This run uses the IHP SG13G2 PDK with a modified .lib file. The gates' delay, capacitance and power values were changed, so the results differ from those of the original IHP SG13G2. The other PDK files (.lef, .gds, wire RC) are unchanged.

`src/rtl/mem_read_unit.sv`:
```
// Purpose: read-side bus sequencer; fetches one byte or a little-endian word and returns it with a done pulse.
// Latency: done one edge after the last data edge (1 edge for a byte, 2 for a word, +1 per rdy=0 cycle).
// Backpressure: rdy=0 freezes the current bus read; req is ignored while busy, nothing is queued.
module mem_read_unit #(
    parameter int                 ADDR_W   = 16,
    parameter logic [ADDR_W-1:0]  RESET_AB = 16'h0000
) (
    input  logic              clk,
    input  logic              rst,
    input  logic              req,
    input  logic              wide,
    input  logic              zp_wrap,
    input  logic [ADDR_W-1:0] addr_in,
    input  logic              rdy,
    input  logic [7:0]        db_in,
    output logic [ADDR_W-1:0] ab,
    output logic              ab_valid,
    output logic              busy,
    output logic              done,
    output logic [15:0]       data_out
);

    typedef enum logic [1:0] {
        S_IDLE = 2'd0,
        S_LO   = 2'd1,
        S_HI   = 2'd2
    } state_t;

    state_t            r_state;
    state_t            w_state_nxt;
    logic [ADDR_W-1:0] r_ab;
    logic [ADDR_W-1:0] w_ab_nxt;
    logic [ADDR_W-1:0] w_next_addr;
    logic              r_busy;
    logic              w_busy_nxt;
    logic              r_done;
    logic              w_done_nxt;
    logic              r_wide;
    logic              w_wide_nxt;
    logic              r_zp_wrap;
    logic              w_zp_wrap_nxt;
    logic [7:0]        r_lo;
    logic [7:0]        w_lo_nxt;
    logic [15:0]       r_data;
    logic [15:0]       w_data_nxt;

    // Hi-byte address: either stays inside the page of the lo byte or carries across the full bus.
    always_comb begin
        w_next_addr = r_ab + ADDR_W'(1);
        if (r_zp_wrap) begin
            w_next_addr = {r_ab[ADDR_W-1:8], r_ab[7:0] + 8'd1};
        end
    end

    // Next-state and datapath updates; every register holds unless its state says otherwise.
    always_comb begin
        w_state_nxt   = r_state;
        w_ab_nxt      = r_ab;
        w_busy_nxt    = r_busy;
        w_done_nxt    = 1'b0;
        w_wide_nxt    = r_wide;
        w_zp_wrap_nxt = r_zp_wrap;
        w_lo_nxt      = r_lo;
        w_data_nxt    = r_data;
        case (r_state)
            S_IDLE: begin
                if (req) begin
                    w_wide_nxt    = wide;
                    w_zp_wrap_nxt = zp_wrap;
                    w_ab_nxt      = addr_in;
                    w_busy_nxt    = 1'b1;
                    w_state_nxt   = S_LO;
                end
            end
            S_LO: begin
                if (rdy) begin
                    if (r_wide) begin
                        w_lo_nxt    = db_in;
                        w_ab_nxt    = w_next_addr;
                        w_state_nxt = S_HI;
                    end else begin
                        w_data_nxt  = {8'h00, db_in};
                        w_done_nxt  = 1'b1;
                        w_busy_nxt  = 1'b0;
                        w_state_nxt = S_IDLE;
                    end
                end
            end
            S_HI: begin
                if (rdy) begin
                    w_data_nxt  = {db_in, r_lo};
                    w_done_nxt  = 1'b1;
                    w_busy_nxt  = 1'b0;
                    w_state_nxt = S_IDLE;
                end
            end
            default: begin
                w_state_nxt = S_IDLE;
                w_busy_nxt  = 1'b0;
            end
        endcase
    end

    // State and datapath registers; reset aborts any read in flight without a done pulse.
    always_ff @(posedge clk or negedge rst) begin
        if (!rst) begin
            r_state   <= S_IDLE;
            r_ab      <= RESET_AB;
            r_busy    <= 1'b0;
            r_done    <= 1'b0;
            r_wide    <= 1'b0;
            r_zp_wrap <= 1'b0;
            r_lo      <= 8'h00;
            r_data    <= 16'h0000;
        end else begin
            r_state   <= w_state_nxt;
            r_ab      <= w_ab_nxt;
            r_busy    <= w_busy_nxt;
            r_done    <= w_done_nxt;
            r_wide    <= w_wide_nxt;
            r_zp_wrap <= w_zp_wrap_nxt;
            r_lo      <= w_lo_nxt;
            r_data    <= w_data_nxt;
        end
    end

    assign ab       = r_ab;
    assign busy     = r_busy;
    assign ab_valid = r_busy;
    assign done     = r_done;
    assign data_out = r_data;

endmodule

```
`config.mk`:
```
export PLATFORM = ihp-sg13g2
export DESIGN_NAME = mem_read_unit
export DESIGN_NICKNAME = d
export VERILOG_FILES = /design/src/rtl/mem_read_unit.sv
export SDC_FILE = /design/constraint.sdc
export NUM_CORES = 1
export LEC_CHECK = 0
export ABC_AREA = 1
export BUFFER_PORTS_ARGS = -buffer_cell sg13g2_buf_1
export CAP_MARGIN = 20
export CORE_UTILIZATION = 45
export CTS_CLUSTER_DIAMETER = 80
export DETAILED_ROUTE_END_ITERATION = 16
export GPL_TIMING_DRIVEN = 0
export HOLD_SLACK_MARGIN = 0.02
export LIB_FILES = /design/modified/sg13g2_stdcell_typ_1p20V_25C.lib
export PLACE_DENSITY_LB_ADDON = 0.12
export REMOVE_ABC_BUFFERS = 1
export SLEW_MARGIN = 20
export SYNTH_ARGS = -nofsm -noshare
export SYNTH_HDL_FRONTEND = slang
export SYNTH_SLANG_ARGS = --single-unit
```
`constraint.sdc`:
```
create_clock -name clk -period 1.21 [get_ports clk]
set_input_delay 0.121 -clock clk [delete_from_list [all_inputs] [get_ports clk]]
set_output_delay 0.121 -clock clk [all_outputs]
set_load 0.02 [all_outputs]
```
`ihp-sg13g2_excerpts/config.mk`:
```
# Some lines of ihp-sg13g2/config.mk
# The design's config.mk overrides what is set with ?=.
export DONT_USE_CELLS += \
sg13g2_lgcp_1 \
sg13g2_sighold \
sg13g2_slgcp_1 \
sg13g2_dfrbp_2
export IO_PLACER_V ?= Metal2
export IO_PLACER_H ?= Metal3
export MIN_ROUTING_LAYER    ?= Metal2
export MAX_ROUTING_LAYER    ?= Metal5
```
`ihp-sg13g2_excerpts/tech.lef`:
```
# Some lines of ihp-sg13g2/lef/sg13g2_tech.lef
LAYER Metal1
  TYPE ROUTING ;
  DIRECTION HORIZONTAL ;
  PITCH 0.42 ;
  WIDTH 0.16 ;
END Metal1
LAYER Metal2
  TYPE ROUTING ;
  DIRECTION VERTICAL ;
  PITCH 0.48 ;
  WIDTH 0.20 ;
END Metal2
LAYER Metal3
  TYPE ROUTING ;
  DIRECTION HORIZONTAL ;
  PITCH 0.42 ;
  WIDTH 0.20 ;
END Metal3
LAYER Metal4
  TYPE ROUTING ;
  DIRECTION VERTICAL ;
  PITCH 0.48 ;
  WIDTH 0.20 ;
END Metal4
LAYER Metal5
  TYPE ROUTING ;
  DIRECTION HORIZONTAL ;
  PITCH 0.42 ;
  WIDTH 0.20 ;
END Metal5
# Some lines of ihp-sg13g2/lef/sg13g2_stdcell.lef
SITE CoreSite
  CLASS CORE ;
  SIZE 0.48 BY 3.78 ;
END CoreSite
```
`ihp-sg13g2_excerpts/setRC.tcl`:
```
# Some lines of ihp-sg13g2/setRC.tcl
# Resistance in kohm and capacitance in pF, per um of wire. Final timing uses extracted values instead.
set_layer_rc -layer Metal2 -resistance 2.53519E-03 -capacitance 1.69121E-04
set_layer_rc -layer Metal3 -resistance 1.54329E-03 -capacitance 1.82832E-04
set_layer_rc -layer Metal4 -resistance 6.31424E-04 -capacitance 1.66454E-04
set_layer_rc -layer Metal5 -resistance 6.84051E-04 -capacitance 8.57431E-05
set_wire_rc -signal -resistance 2.07259E-03 -capacitance 1.73072E-04
set_wire_rc -clock -resistance 2.48603E-03 -capacitance 1.44812E-04
```
`ihp-sg13g2_excerpts/modified/cells.lib`:
```
/* Modified .lib (not the original IHP SG13G2 values) */
/* Excerpt of the modified library that the flow read. It holds, for a selection of cell families,
   the type with the most instances after synthesis of run 1. It also covers part of the worst setup
   path after synthesis of run 1. Some of that path's arcs have their delay table, with only the
   index points near the path's slews and loads. Further tables are examples, with their first few
   index points only. Everything else is left out. */
/* /design/modified/sg13g2_stdcell_typ_1p20V_25C.lib (modified) */
library (sg13g2_stdcell_typ_1p20V_25C) {
  delay_model : table_lookup;
  capacitive_load_unit (1,pf);
  leakage_power_unit : "1pW";
  time_unit : "1ns";
  voltage_unit : "1V";
  input_threshold_pct_fall : 50;
  input_threshold_pct_rise : 50;
  nom_voltage : 1.2;
  output_threshold_pct_fall : 50;
  output_threshold_pct_rise : 50;
  slew_lower_threshold_pct_fall : 20;
  slew_lower_threshold_pct_rise : 20;
  slew_upper_threshold_pct_fall : 80;
  slew_upper_threshold_pct_rise : 80;
  power_lut_template (POWER_7x7ds1) {
    variable_1 : input_transition_time;
    variable_2 : total_output_net_capacitance;
  }
  lu_table_template (TIMING_DELAY_7x7ds1) {
    variable_1 : input_net_transition;
    variable_2 : total_output_net_capacitance;
  }
  power_lut_template (passive_POWER_7x1ds1) {
    variable_1 : input_transition_time;
  }
  cell (sg13g2_a21oi_1) {
    area : 9.072;
    cell_leakage_power : 104.174;
    pin (Y) {
      direction : "output";
      function : "!((A1*A2)+B1)";
      timing () {
        related_pin : "A1";
        timing_sense : negative_unate;
        timing_type : combinational;
        cell_rise (TIMING_DELAY_7x7ds1) {
          index_1 ("0.0186, 0.0966, 0.174");
          index_2 ("0.001, 0.0234");
          values ( \
            "0.0445647, 0.169768", \
            "0.0690154, 0.200604", \
            "0.0823998, 0.226529" \
          );
        }
      }
    }
    pin (A1) {
      direction : "input";
      capacitance : 0.00250155;
      rise_capacitance : 0.00247831;
      fall_capacitance : 0.00252479;
    }
    pin (A2) {
      direction : "input";
      capacitance : 0.00253108;
      rise_capacitance : 0.00256953;
      fall_capacitance : 0.00249262;
    }
    pin (B1) {
      direction : "input";
      capacitance : 0.00238898;
      rise_capacitance : 0.0024475;
      fall_capacitance : 0.00233047;
    }
  }
  cell (sg13g2_and3_1) {
    area : 12.7008;
    cell_leakage_power : 153.995;
    pin (X) {
      direction : "output";
      function : "(A*B*C)";
      timing () {
        related_pin : "A";
        timing_sense : positive_unate;
        timing_type : combinational;
        cell_rise (TIMING_DELAY_7x7ds1) {
          index_1 ("0.0186, 0.0966, 0.174");
          index_2 ("0.001, 0.0234, 0.039");
          values ( \
            "0.108779, 0.200265, 0.25346", \
            "0.147257, 0.23936, 0.292903", \
            "0.175267, 0.269227, 0.322798" \
          );
        }
      }
    }
    pin (A) {
      direction : "input";
      capacitance : 0.00240893;
      rise_capacitance : 0.00240217;
      fall_capacitance : 0.00241569;
    }
    pin (B) {
      direction : "input";
      capacitance : 0.00238869;
      rise_capacitance : 0.0024287;
      fall_capacitance : 0.00234868;
    }
    pin (C) {
      direction : "input";
      capacitance : 0.00239636;
      rise_capacitance : 0.00244778;
      fall_capacitance : 0.00234493;
    }
  }
  cell (sg13g2_buf_1) {
    area : 7.2576;
    cell_leakage_power : 193.055;
    pin (X) {
      direction : "output";
      function : "A";
      timing () {
        related_pin : "A";
        timing_sense : positive_unate;
        timing_type : combinational;
        cell_rise (TIMING_DELAY_7x7ds1) {
          index_1 ("0.0186, 0.0966");
          index_2 ("0.001, 0.0234, 0.039");
          values ( \
            "0.0342936, 0.0795673, 0.109635", \
            "0.0572523, 0.102967, 0.133084" \
          );
        }
      }
    }
    pin (A) {
      direction : "input";
      capacitance : 0.00219549;
      rise_capacitance : 0.00222395;
      fall_capacitance : 0.00216703;
    }
  }
  cell (sg13g2_dfrbpq_1) {
    area : 48.9888;
    cell_leakage_power : 607.514;
    pin (Q) {
      direction : "output";
      function : "IQ";
      timing () {
        related_pin : "CLK";
        timing_sense : non_unate;
        timing_type : rising_edge;
        cell_rise (TIMING_DELAY_7x7ds1) {
          index_1 ("0.0186, 0.0966");
          index_2 ("0.0234, 0.039, 0.0648");
          values ( \
            "0.214909, 0.256926, 0.32664", \
            "0.251911, 0.29404, 0.363407" \
          );
        }
      }
    }
    pin (CLK) {
      direction : "input";
      capacitance : 0.00240962;
      rise_capacitance : 0.00258333;
      fall_capacitance : 0.00220696;
      internal_power () {
        rise_power (passive_POWER_7x1ds1) {
          index_1 ("0.0186, 0.0966, 0.174");
          values ( \
            "0.0113782, 0.0109803, 0.0110075" \
          );
        }
      }
    }
    pin (D) {
      direction : "input";
      capacitance : 0.00123507;
      rise_capacitance : 0.00122629;
      fall_capacitance : 0.00124386;
    }
    pin (RESET_B) {
      direction : "input";
      capacitance : 0.00442539;
      rise_capacitance : 0.00443403;
      fall_capacitance : 0.00441819;
    }
    ff (IQ,IQN) {
      clear : "RESET_B'";
      clocked_on : "CLK";
      next_state : "D";
    }
  }
  cell (sg13g2_inv_1) {
    area : 5.4432;
    cell_leakage_power : 61.7431;
    pin (Y) {
      direction : "output";
      function : "!(A)";
    }
    pin (A) {
      direction : "input";
      capacitance : 0.00217926;
      rise_capacitance : 0.00221859;
      fall_capacitance : 0.00213994;
    }
  }
  cell (sg13g2_inv_2) {
    area : 7.2576;
    pin (Y) {
      direction : "output";
      function : "!(A)";
      timing () {
        related_pin : "A";
        timing_sense : negative_unate;
        timing_type : combinational;
        cell_rise (TIMING_DELAY_7x7ds1) {
          index_1 ("0.0186, 0.0966, 0.174");
          index_2 ("0.001, 0.0468, 0.078");
          values ( \
            "0.0171665, 0.08093, 0.122447", \
            "0.032317, 0.121647, 0.164829", \
            "0.0396734, 0.153701, 0.202065" \
          );
        }
      }
    }
    pin (A) {
      direction : "input";
      capacitance : 0.00431291;
      rise_capacitance : 0.00439006;
      fall_capacitance : 0.00423575;
    }
  }
  cell (sg13g2_mux2_1) {
    area : 18.144;
    cell_leakage_power : 266.046;
    pin (X) {
      direction : "output";
      function : "(!S*A0)+(S*A1)";
      timing () {
        related_pin : "A0";
        timing_sense : positive_unate;
        timing_type : combinational;
        cell_rise (TIMING_DELAY_7x7ds1) {
          index_1 ("0.0186, 0.0966, 0.174");
          index_2 ("0.001, 0.0234, 0.039");
          values ( \
            "0.0629876, 0.119291, 0.154682", \
            "0.0913016, 0.14787, 0.183338", \
            "0.110569, 0.16785, 0.203431" \
          );
        }
      }
    }
    pin (A0) {
      direction : "input";
      capacitance : 0.00272494;
      rise_capacitance : 0.00276655;
      fall_capacitance : 0.00268332;
    }
    pin (A1) {
      direction : "input";
      capacitance : 0.00282692;
      rise_capacitance : 0.00286836;
      fall_capacitance : 0.00278547;
    }
    pin (S) {
      direction : "input";
      capacitance : 0.0049493;
      rise_capacitance : 0.00499466;
      fall_capacitance : 0.00490395;
    }
  }
  cell (sg13g2_nand2_1) {
    area : 7.2576;
    cell_leakage_power : 97.4947;
    pin (Y) {
      direction : "output";
      function : "!(A*B)";
      timing () {
        related_pin : "A";
        timing_sense : negative_unate;
        timing_type : combinational;
        cell_rise (TIMING_DELAY_7x7ds1) {
          index_1 ("0.0186, 0.0966");
          index_2 ("0.001, 0.0234");
          values ( \
            "0.0152211, 0.0581964", \
            "0.0292828, 0.0867737" \
          );
        }
        cell_fall (TIMING_DELAY_7x7ds1) {
          index_1 ("0.0186, 0.0966");
          index_2 ("0.001, 0.0234");
          values ( \
            "0.0202, 0.0831751", \
            "0.0354639, 0.110951" \
          );
        }
      }
      internal_power () {
        related_pin : "B";
        rise_power (POWER_7x7ds1) {
          index_1 ("0.0186, 0.0966");
          index_2 ("0.001, 0.0234");
          values ( \
            "0.0017647, 0.00189817", \
            "0.00162669, 0.00177502" \
          );
        }
      }
    }
    pin (A) {
      direction : "input";
      capacitance : 0.00288593;
      rise_capacitance : 0.00292764;
      fall_capacitance : 0.00284422;
    }
    pin (B) {
      direction : "input";
      capacitance : 0.00297812;
      rise_capacitance : 0.00309603;
      fall_capacitance : 0.0028602;
    }
  }
  cell (sg13g2_nand3_1) {
    area : 9.072;
    pin (Y) {
      direction : "output";
      function : "!(A*B*C)";
      timing () {
        related_pin : "A";
        timing_sense : negative_unate;
        timing_type : combinational;
        cell_fall (TIMING_DELAY_7x7ds1) {
          index_1 ("0.0186, 0.0966, 0.174");
          index_2 ("0.001, 0.0234");
          values ( \
            "0.0294328, 0.120763", \
            "0.0465118, 0.145444", \
            "0.0573742, 0.16906" \
          );
        }
      }
    }
    pin (A) {
      direction : "input";
      capacitance : 0.00287977;
      rise_capacitance : 0.00291574;
      fall_capacitance : 0.0028438;
    }
    pin (B) {
      direction : "input";
      capacitance : 0.00300949;
      rise_capacitance : 0.00311491;
      fall_capacitance : 0.00290407;
    }
    pin (C) {
      direction : "input";
      capacitance : 0.00297917;
      rise_capacitance : 0.00310025;
      fall_capacitance : 0.00285809;
    }
  }
  cell (sg13g2_nand4_1) {
    area : 10.8864;
    pin (Y) {
      direction : "output";
      function : "!(A*B*C*D)";
      timing () {
        related_pin : "A";
        timing_sense : negative_unate;
        timing_type : combinational;
        cell_fall (TIMING_DELAY_7x7ds1) {
          index_1 ("0.0186, 0.0966, 0.174");
          index_2 ("0.001, 0.0234, 0.039");
          values ( \
            "0.0382853, 0.158261, 0.240339", \
            "0.0558001, 0.180566, 0.262952", \
            "0.068141, 0.202839, 0.285744" \
          );
        }
      }
    }
    pin (A) {
      direction : "input";
      capacitance : 0.00287103;
      rise_capacitance : 0.00290247;
      fall_capacitance : 0.00283958;
    }
    pin (B) {
      direction : "input";
      capacitance : 0.00301034;
      rise_capacitance : 0.00310698;
      fall_capacitance : 0.00291369;
    }
    pin (C) {
      direction : "input";
      capacitance : 0.00302907;
      rise_capacitance : 0.00313842;
      fall_capacitance : 0.00291972;
    }
    pin (D) {
      direction : "input";
      capacitance : 0.00299934;
      rise_capacitance : 0.00312127;
      fall_capacitance : 0.00287742;
    }
  }
  cell (sg13g2_nor2_1) {
    area : 7.2576;
    cell_leakage_power : 93.7036;
    pin (Y) {
      direction : "output";
      function : "!(A+B)";
      timing () {
        related_pin : "A";
        timing_sense : negative_unate;
        timing_type : combinational;
        cell_rise (TIMING_DELAY_7x7ds1) {
          index_1 ("0.0186, 0.0966, 0.174");
          index_2 ("0.001, 0.0234, 0.039");
          values ( \
            "0.0482401, 0.198855, 0.3021", \
            "0.0754522, 0.234646, 0.338239", \
            "0.0902382, 0.265875, 0.37079" \
          );
        }
      }
    }
    pin (A) {
      direction : "input";
      capacitance : 0.00231092;
      rise_capacitance : 0.00228926;
      fall_capacitance : 0.00233258;
    }
    pin (B) {
      direction : "input";
      capacitance : 0.00221849;
      rise_capacitance : 0.00227451;
      fall_capacitance : 0.00216246;
    }
  }
  cell (sg13g2_o21ai_1) {
    area : 9.072;
    cell_leakage_power : 208.956;
    pin (Y) {
      direction : "output";
      function : "!((A1+A2)*B1)";
      timing () {
        related_pin : "A1";
        timing_sense : negative_unate;
        timing_type : combinational;
        cell_rise (TIMING_DELAY_7x7ds1) {
          index_1 ("0.0186, 0.0966");
          index_2 ("0.001, 0.0234, 0.039");
          values ( \
            "0.0862255, 0.288479, 0.426969", \
            "0.122999, 0.330281, 0.469137" \
          );
        }
      }
      internal_power () {
        related_pin : "B1";
        rise_power (POWER_7x7ds1) {
          index_1 ("0.0186, 0.0966");
          index_2 ("0.001, 0.0234, 0.039");
          values ( \
            "0.00269278, 0.00350936, 0.00349724", \
            "0.00244892, 0.00313407, 0.00319603" \
          );
        }
      }
    }
    pin (A1) {
      direction : "input";
      capacitance : 0.00306811;
      rise_capacitance : 0.0031524;
      fall_capacitance : 0.00298382;
    }
    pin (A2) {
      direction : "input";
      capacitance : 0.00303995;
      rise_capacitance : 0.00321006;
      fall_capacitance : 0.00286983;
    }
    pin (B1) {
      direction : "input";
      capacitance : 0.00292076;
      rise_capacitance : 0.00300265;
      fall_capacitance : 0.00283887;
    }
  }
}
```
The following results are with the modified .lib, not the original.
; The excerpt's cells in the synthesized netlist of run 1
[synth_cells_by_type]
columns = cell_type, count, area_um2
row1 = inv_1, 53, 288.5
row2 = nand2_1, 49, 355.6
row3 = dfrbpq_1, 46, 2253.5
row4 = o21ai_1, 36, 326.6
row5 = nand3_1, 26, 235.9
row6 = nor2_1, 10, 72.6
row7 = mux2_1, 9, 163.3
row8 = a21oi_1, 9, 81.6
row9 = buf_1, 8, 58.1
row10 = inv_2, 8, 58.1
row11 = nand4_1, 4, 43.5
row12 = and3_1, 1, 12.7
row13 = other types (9), 23, 257.5
row14 = all cells, 282, 4207.4

; Slew, load and delay along the worst setup path after synthesis of run 1
; No wires, ideal clock.
[synth_launch]
path_kind = register -> register
launch_clock_arrival_ns = 0.0000
[synth_arcs]
columns = cell_type, pins, edge_in_out, input_slew_ns, fanout, load_cap_pF, cell_delay_ns
row1 = dfrbpq_1, CLK -> Q, rise -> rise, 0.0000, 5, 0.0312, 0.2271
row2 = nand3_1, A -> Y, rise -> fall, 0.1304, 3, 0.0085, 0.0864
row3 = inv_2, A -> Y, fall -> rise, 0.0734, 3, 0.0093, 0.0427
row4 = nand4_1, A -> Y, rise -> fall, 0.0348, 4, 0.0122, 0.1022
row5 = inv_2, A -> Y, fall -> rise, 0.1155, 1, 0.0029, 0.0381
row6 = nand4_1, A -> Y, rise -> fall, 0.0300, 5, 0.0151, 0.1170
row7 = inv_2, A -> Y, fall -> rise, 0.1367, 2, 0.0058, 0.0469
row8 = nand4_1, A -> Y, rise -> fall, 0.0381, 3, 0.0100, 0.0913
row9 = inv_2, A -> Y, fall -> rise, 0.1028, 3, 0.0088, 0.0484
row10 = nand3_1, A -> Y, rise -> fall, 0.0387, 2, 0.0058, 0.0536
row11 = nand2_1, A -> Y, fall -> rise, 0.0561, 1, 0.0029, 0.0262
row12 = nand3_1, A -> Y, rise -> fall, 0.0201, 1, 0.0028, 0.0373
row13 = nand2_1, A -> Y, fall -> rise, 0.0340, 1, 0.0029, 0.0220
row14 = nand2_1, A -> Y, rise -> fall, 0.0169, 1, 0.0042, 0.0289
row15 = inv_2, A -> Y, fall -> rise, 0.0242, 1, 0.0012, 0.0186
[synth_path_end]
arrival_ns = 0.9866
t_required_ns = 1.1006
setup_slack_ns = 0.1140

The following results are with the modified .lib, not the original.
==> flow_summary.json, run 1 <==
{
  "clkTransAtPathRegs_ns": 0.03,
  "viasPerCell": 5.27,
  "wire_per_inst_um": 21.4,
  "clockRootBuffer": "buf_4",
  "worstSetupStartpointType": "flip-flop",
  "ys_types": 21,
  "slew_viol_final": 0,
  "synth_sequential_area_ratio_pct": 53.6,
  "peakVddDrop_mv": 9.47,
  "arrival_ns": 1.14,
  "die_area_mm2": 0.0173,
  "h-tree-depth": 3,
  "fin_nets": 423,
  "syn_area_mm2": 0.00421,
  "syn_to_final_growth_pct": 23.0,
  "die_height_um": 132,
  "worstSkewPairLatency_ns": 0.15,
  "ys_ff_latch": 46,
  "grt.total_usage_pct": 6.80,
  "finalCritPeriodShare_pct": 91.0,
  "fillers": 529,
  "start_util_pct": 46.4,
  "grt.overflow.total": 0,
  "hold_class": "primary input to flip-flop",
  "crit_path_start": "r_state[1]",
  "place_congestion": 0.502,
  "place.detailed.hpwl_um": 6460,
  "worst_pin_slew_ns": 0.186,
  "ys_warn_count": 1,
  "endpoint_kind": "flip-flop",
  "grt_start_max_net_pins": 9,
  "cts.path.max_buffers": 2,
  "syn_inst": 282,
  "firstDrtPassIters": 4,
  "finalPower_mw": 6.69,
  "grt_pass1_vias": 2012,
  "clock_skew_ns": 0.00492,
  "final_layout_size_suffix_gt1_share_pct": 8.91,
  "grt_pass1_wl_um": 13000,
  "finalHoldViolations": 0,
  "postSynthAreaPerCell_um2": 14.9,
  "worstPathRequired_ns": 1.25,
  "antenna_found_initial": 0,
  "holdCritStartpoint": "addr_in[3]",
  "cts_made_buffers": 9,
  "rows": 25,
  "drt_iter0_markers": 87,
  "port_buffers": 64,
  "antenna_cells": 0,
  "drv_fanout": 0,
  "tap_cells": 0,
  "min_period_ns": 1.10,
  "die_x_um": 132,
  "ios": 65,
  "drtAntennaViolNets": 0,
  "leakagePower_nw": 332,
  "mostFrequentLayoutCell": "buf_1",
  "drc": 0,
  "path_max_fanout": 8,
  "cellPowerDensity_mw_per_mm2": 1290,
  "most-common-layout-cells": "100 x buf_1, 52 x inv_1, 48 x nand2_1, 44 x dfrbpq_1, 36 x o21ai_1",
  "drt_wl_total_um": 8420,
  "cts_tree": "done",
  "r2r-start": "r_state[1]",
  "status": "completed",
  "fmax_mhz": 908,
  "numClockSinks": 46,
  "slew_headroom_pct": 92.6,
  "num_vias": 2071,
  "max_cap_viol_count": 0,
  "coreArea_mm2": 0.00907,
  "final_core_util_pct": 57.0,
  "critPathKind": "flip-flop to flip-flop",
  "finalSetupViolCount": 0
}
[through the flow]
step	setup WS (ns)	std cells	TNS (ns)	hold WS [ns]	area [um^2]
2_1_floorplan	-0.268	272	-1.84	0.212	4130
3_3_place_gp	-0.923	336	-17.64	0.246	4590
3_5_place_dp	-0.568	356	-6.37	0.260	4740
4_1_cts	0.00282	381	0	0.0998	5030
5_1_grt	-0.0225	393	-0.0303	0.103	5170
6_report	0.109	393	0	0.108	5170
[flip-flops by register name (all words and copies together) (netlist names)]
signal / cells
ab_valid: 1
r_state: 2
ab: 16
done: 1
r_lo: 8
r_wide: 1
data_out: 16
r_zp_wrap: 1
[power breakdown]
part           total (mW)  switching [mW]  internal [mW]
clock network       0.630           0.312          0.318
logic                2.66            1.40           1.26
registers            3.41           0.252           3.16
total                6.69            1.96           4.73
[per-layer routing]
metal   global-route usage, %  vias up  wire [um]
Metal2                   18.0      888       4680
Metal4                      0        0         76
Metal5                      0        -          0
Metal3                   10.2       20       3670
Metal1                      -     1163          -
[area by class of cell]
cell class                      instances  area, um^2  share of cell area, %
Timing Repair Buffer                  110         876                   16.9
Clock buffer                           11         149                   2.88
Sequential cell                        46        2260                   43.6
Multi-Input combinational cell        165        1530                   29.6
Inverter                               61         363                   7.01
[cell usage after synthesis]
| master | n | area, um^2 |
|---|---|---|
| mux2_1 | 9 | 163 |
| nand2b_1 | 6 | 54.4 |
| nor3_1 | 1 | 9.07 |
| nand4_1 | 4 | 43.5 |
| inv_2 | 8 | 58.1 |
| mux2_2 | 1 | 20.0 |
| a21oi_1 | 9 | 81.6 |
| nand2_2 | 1 | 10.9 |
| dfrbpq_1 | 46 | 2250 |
| nand2_1 | 49 | 356 |
| inv_1 | 53 | 288 |
| nand3_1 | 26 | 236 |
| nor2b_1 | 1 | 9.07 |
| a21o_1 | 6 | 76.2 |
| nor2_1 | 10 | 72.6 |
| a22oi_1 | 5 | 54.2 |
| o21ai_1 | 36 | 327 |
| buf_1 | 8 | 58.1 |
| buf_4 | 1 | 14.5 |
| buf_2 | 1 | 9.07 |
| and3_1 | 1 | 12.7 |
[critical path: stages, from the launching register on]
cell and delay [ns]:
dfrbpq_1 0.17, inv_2 0.03, nand2_2 0.04, buf_8 0.05, buf_8 0.05, inv_8 0.03
nand3_1 0.06, buf_4 0.06, nand2_2 0.02, buf_8 0.05, o21ai_1 0.09, buf_2 0.08
a21o_1 0.10, inv_1 0.03, o21ai_1 0.08, inv_1 0.03
[cells by family (layout without fill, tap and decap cells)]
| logic type | after synthesis | after routing | synth area share [%] |
|---|---|---|---|
| buffers and inverters | 71 | 182 | 10.2 |
| DFF | 46 | 46 | 53.6 |
| muxes | 10 | 10 | 4.36 |
| and+or+nand+nor | 99 | 99 | 19.1 |
| AOI/OAI and AO/OA | 56 | 56 | 12.8 |
[worst paths after layout]
check	endpoint	slack [ns]	cells after the start
max in group asynchronous	ab[8]	0.78	3
worst max-delay path	ab[10]	0.11	15
worst min-delay path	ab[3]	0.11	3
worst max register to register	ab[10]	0.11	15
worst min register to register	ab_valid	0.27	2
min in group asynchronous	data_out[0]	0.23	2
[timing repair]
item,in CTS,in global routing
endpoints found under the hold margin,0,0
resized for setup,13,9
setup buffers,14,15
hold buffers,0,0
endpoints found under the setup margin,31,17
pin swaps,1,3
(Power assumes the default switching activity.)
==> run 2: changes to the inputs <==
- CORE_ASPECT_RATIO: unset -> 1.4
The following results are with the modified .lib, not the original.
==> flow_summary.json, run 2 (same netlist as run 1, synthesis figures left out) <==
{
  "status": "completed",
  "crit_path_start": "r_state[1]",
  "critPathKind": "flip-flop to flip-flop",
  "h-tree-depth": 3,
  "most-common-layout-cells": "89 x buf_1, 52 x inv_1, 48 x nand2_1, 44 x dfrbpq_1, 36 x o21ai_1",
  "drt_wl_total_um": 8320,
  "worstPathRequired_ns": 1.25,
  "wl_metal2_um": 4790,
  "clockRootBuffer": "buf_4",
  "place.detailed.hpwl_um": 6460,
  "grt_pass1_vias": 2098,
  "finalCritPeriodShare_pct": 92.8,
  "final.setup.worst_slack_ns": 0.0868,
  "slew_viol_final": 0,
  "place_congestion": 0.522,
  "mostFrequentLayoutCell": "buf_1",
  "max_cap_viol_count": 0,
  "antenna_found_initial": 0,
  "setup_tns_ns": 0,
  "grt_pass1_wl_um": 13300,
  "grt_start_max_net_pins": 9,
  "holdBufCountCts": 0,
  "fin_cells": 381,
  "critPathMostFrequentCell": "buf_4",
  "syn_to_final_growth_pct": 20.3,
  "tap_cells": 0,
  "arrival_ns": 1.16,
  "wl_metal4_um": 59,
  "worst_pin_slew_ns": 0.183,
  "peakVddDrop_mv": 14.9,
  "crit_slowest_cell": "dfrbpq_2",
  "r2r-start": "r_state[1]",
  "viasPerCell": 5.36,
  "port_buffers": 64,
  "drc": 0,
  "rows": 29,
  "cts_made_buffers": 9,
  "coreArea_mm2": 0.00889,
  "final_layout_size_suffix_gt1_share_pct": 8.92,
  "pre_cts_slack_ns": -0.538,
  "wl_metal3_um": 3470,
  "die_area_mm2": 0.0174,
  "fmax_mhz": 890,
  "r2r_end": "ab[10]",
  "clock_skew_ns": 0.00249,
  "cpPeakStageDelay_ns": 0.18,
  "endpoint_kind": "flip-flop",
  "antenna_cells": 0,
  "path_max_fanout": 8,
  "finalHoldViolations": 0,
  "drv_fanout": 0,
  "drt_iter0_markers": 89,
  "fillers": 512,
  "multi_input_area_mm2": 0.00153,
  "firstDrtPassIters": 4,
  "leakagePower_nw": 328,
  "finalPower_mw": 6.60,
  "start_util_pct": 47.3,
  "hold_class": "primary input to flip-flop",
  "wire_per_inst_um": 21.8,
  "grt.total_usage_pct": 6.97,
  "cts.path.max_buffers": 2,
  "finalSetupViolCount": 0,
  "numClockSinks": 46,
  "cellPowerDensity_mw_per_mm2": 1300,
  "worstSkewPairLatency_ns": 0.15,
  "path_cells": "inv_4 > nand2_2 > buf_4 > buf_4 > inv_8 > nand3_1 > buf_4 > nand2_2 > buf_8 > o21ai_1 > buf_2 > buf_1 > inv_4 > nand3_1 > o21ai_1 > inv_1",
  "min_period_ns": 1.12,
  "ios": 65,
  "grt.overflow.total": 0,
  "fin_nets": 411,
  "slew_headroom_pct": 92.7,
  "dp.cells": 357,
  "die_x_um": 117,
  "reg2regPathDepth": 16,
  "rrSetupSlack_ns": 0.09,
  "num_vias": 2043,
  "clkTransAtPathRegs_ns": 0.03,
  "worstSetupStartpointType": "flip-flop",
  "fin_hold_ws_ns": 0.107,
  "endpoint": "ab[10]",
  "die_height_um": 149,
  "cts_tree": "done",
  "seq_area_mm2": 0.00226,
  "drtAntennaViolNets": 0
}
-- run 2: cell count changes in the layout (fill, tap and decap cells not counted) --
cell and change:
buf_8 -2, inv_2 -1, buf_1 -11, buf_2 +1, inv_4 +1
-- run 2: repair_timing --
item,CTS,global route
hold endpoints to repair,0,0
setup endpoints to repair,24,12
gates resized for setup,12,9
pin swaps,0,1
setup buffers,8,6
-- run 2: where the power goes --
part,switching [mW],total [mW],internal [mW]
registers,0.248,3.40,3.15
logic,1.39,2.57,1.19
clock network,0.308,0.626,0.318
-- run 2: worst min path at each step --
| stage | depth (start not counted) | startpoint | endpoint | slack, ns |
|---|---|---|---|---|
| after floorplan | 2 | addr_in[0] | ab[0] | 0.21 |
| after global placement | 2 | ab_valid | ab_valid | 0.26 |
| after detailed placement | 3 | addr_in[8] | ab[8] | 0.26 |
| after CTS | 3 | addr_in[3] | ab[3] | 0.10 |
| after global routing | 3 | addr_in[0] | ab[0] | 0.10 |
| final | 3 | addr_in[3] | ab[3] | 0.11 |
-- run 2: final cells by class --
type | count | area share [%]
Multi-Input combinational cell | 165 | 30.2
Clock buffer | 11 | 2.94
Sequential cell | 46 | 44.6
Inverter | 61 | 7.24
Timing Repair Buffer | 98 | 15.0
-- run 2: critical path, delay by kind of cell, from the launching register on --
kind / cells / cell delay, ns
buf+inv: 10 / 0.52
flops: 1 / 0.18
simple gates: 4 / 0.17
compound gates: 2 / 0.13
-- run 2: routing by layer --
layer / vias up / GRT usage [%] / share of wire (%)
Metal5: - / 0 / 0
Metal4: 0 / 0 / 0.71
Metal3: 20 / 9.83 / 42
Metal2: 889 / 19.5 / 58
Metal1: 1134 / - / -
-- run 2: metrics by stage --
step	utilization, %	area, um^2
final	56.9	5060
after global routing	56.9	5060
after CTS	56.0	4980
after detailed placement	53.3	4740
after global placement	51.6	4590
after floorplan	-	4130
==> run 3: changes to the inputs <==
- clock period: 1.21 -> 1.15 ns (I/O delays scaled with it)
The following results are with the modified .lib, not the original.
==> flow_summary.json, run 3 (same netlist as run 1, synthesis figures left out) <==
{
  "die_height_um": 149,
  "die_area_mm2": 0.0174,
  "hold_class": "primary input to flip-flop",
  "grt_pass1_vias": 2128,
  "finalHoldViolations": 0,
  "crit_path_start": "ab[2]",
  "grt_start_max_net_pins": 9,
  "clock_skew_ns": 0.00220,
  "final_cell_area_mm2": 0.00537,
  "ios": 65,
  "endpoint_kind": "flip-flop",
  "wire_per_inst_um": 21.6,
  "finalCritPeriodShare_pct": 102,
  "viasPerCell": 5.33,
  "num_vias": 2229,
  "violations": "setup timing",
  "final.setup.worst_slack_ns": -0.0238,
  "slew_headroom_pct": 92.5,
  "peakVddDrop_mv": 16.7,
  "status": "complete, but fails checks",
  "final_layout_size_suffix_gt1_share_pct": 9.57,
  "die_x_um": 117,
  "multi_input_area_mm2": 0.00153,
  "r2r_end": "ab[3]",
  "placed_area_mm2": 0.00474,
  "grt_pass1_wl_um": 13500,
  "coreArea_mm2": 0.00889,
  "seq_area_mm2": 0.00226,
  "antenna_found_initial": 0,
  "cts.path.max_buffers": 2,
  "slew_viol_final": 0,
  "worstSkewPairLatency_ns": 0.15,
  "endpoint": "ab[3]",
  "rrSetupSlack_ns": -0.02,
  "drc": 0,
  "finalSetupViolCount": 2,
  "place_congestion": 0.522,
  "fin_nets": 448,
  "path_max_fanout": 3,
  "mostFrequentLayoutCell": "buf_1",
  "rows": 29,
  "tap_cells": 0,
  "leakagePower_nw": 314,
  "max_cap_viol_count": 0,
  "cts_made_buffers": 9,
  "clkTransAtPathRegs_ns": 0.03,
  "grt.total_usage_pct": 7.07,
  "syn_to_final_growth_pct": 27.5,
  "critPathKind": "flip-flop to flip-flop",
  "r2r-start": "ab[2]",
  "worstSetupStartpointType": "flip-flop",
  "drtAntennaViolNets": 0,
  "arrival_ns": 1.20,
  "port_buffers": 64,
  "grt.overflow.total": 0,
  "cellPowerDensity_mw_per_mm2": 1360,
  "min_period_ns": 1.17,
  "fillers": 483,
  "drt_wl_total_um": 9030,
  "most-common-layout-cells": "124 x buf_1, 52 x inv_1, 48 x nand2_1, 41 x dfrbpq_1, 36 x o21ai_1",
  "fmax_mhz": 852,
  "clockRootBuffer": "buf_4",
  "cts_tree": "done",
  "reg2regPathDepth": 17,
  "worst_pin_slew_ns": 0.187,
  "drt_iter0_markers": 138,
  "worstPathRequired_ns": 1.18,
  "firstDrtPassIters": 4,
  "place.detailed.hpwl_um": 6460,
  "finalPower_mw": 7.31,
  "drv_fanout": 0,
  "setup_tns_ns": -0.0324,
  "start_util_pct": 47.3,
  "h-tree-depth": 3,
  "antenna_cells": 0,
  "numClockSinks": 46,
  "rsz0062_at_grt": "yes"
}
[run 3: worst min-delay path by stage]
stage	startpoint	end	slack, ns	cells after the start
2_1_floorplan	rst	ab[0]	0.21	0
3_3_place_gp	addr_in[8]	ab[8]	0.25	3
3_5_place_dp	addr_in[8]	ab[8]	0.25	3
4_1_cts	addr_in[3]	ab[3]	0.1	3
5_1_grt	addr_in[0]	ab[0]	0.09	3
6_report	addr_in[3]	ab[3]	0.10	3
[run 3: worst max-delay path: stages, from the launching register on]
cell and delay, ns:
dfrbpq_2 0.18, nand3_1 0.10, inv_2 0.06, buf_1 0.05, buf_1 0.05, buf_1 0.04
buf_1 0.04, buf_1 0.04, buf_1 0.04, buf_1 0.05, buf_1 0.04, buf_1 0.05
buf_1 0.04, buf_1 0.04, buf_1 0.04, buf_1 0.05, o21ai_1 0.07, a22oi_1 0.07
[run 3: timing repair]
action / CTS / global route
pin swaps: 0 / 3
cloned: 0 / 0
gates resized for setup: 13 / 17
hold endpoints to repair: 0 / 0
endpoints found under the setup margin: 31 / 17
hold buffers: 0 / 0
setup buffers: 17 / 35
[run 3: layout make-up]
| type | count | share of cell area, % |
|---|---|---|
| clock buffer | 11 | 2.77 |
| inverter | 61 | 6.83 |
| multi-input combinational | 165 | 28.6 |
| timing repair buffer | 135 | 19.6 |
| sequential | 46 | 42.2 |
[run 3: power breakdown]
part           internal, mW  total (mW)  switching, mW
sequential             3.33        3.58          0.252
combinational          1.47        3.07           1.59
clock                 0.335       0.661          0.326
[run 3: metrics by stage]
stage | utilization [%] | hold slack [ns] | setup WS (ns) | std cells
2_1_floorplan | - | 0.206 | -0.328 | 272
3_3_place_gp | 51.6 | 0.251 | -1.05 | 336
3_5_place_dp | 53.3 | 0.254 | -0.598 | 357
4_1_cts | 56.8 | 0.0951 | 0.00104 | 384
5_1_grt | 60.3 | 0.0933 | -0.110 | 418
6_report | 60.3 | 0.102 | -0.0238 | 418
[run 3: per-layer routing]
layer	share of wire, %	up-vias	routed length (um)	global-route usage (%)
Metal1	-	1206	-	-
Metal2	57	967	5130	19.9
Metal3	40	56	3620	9.85
Metal4	3.1	0	277	0
Metal5	0	-	0	0
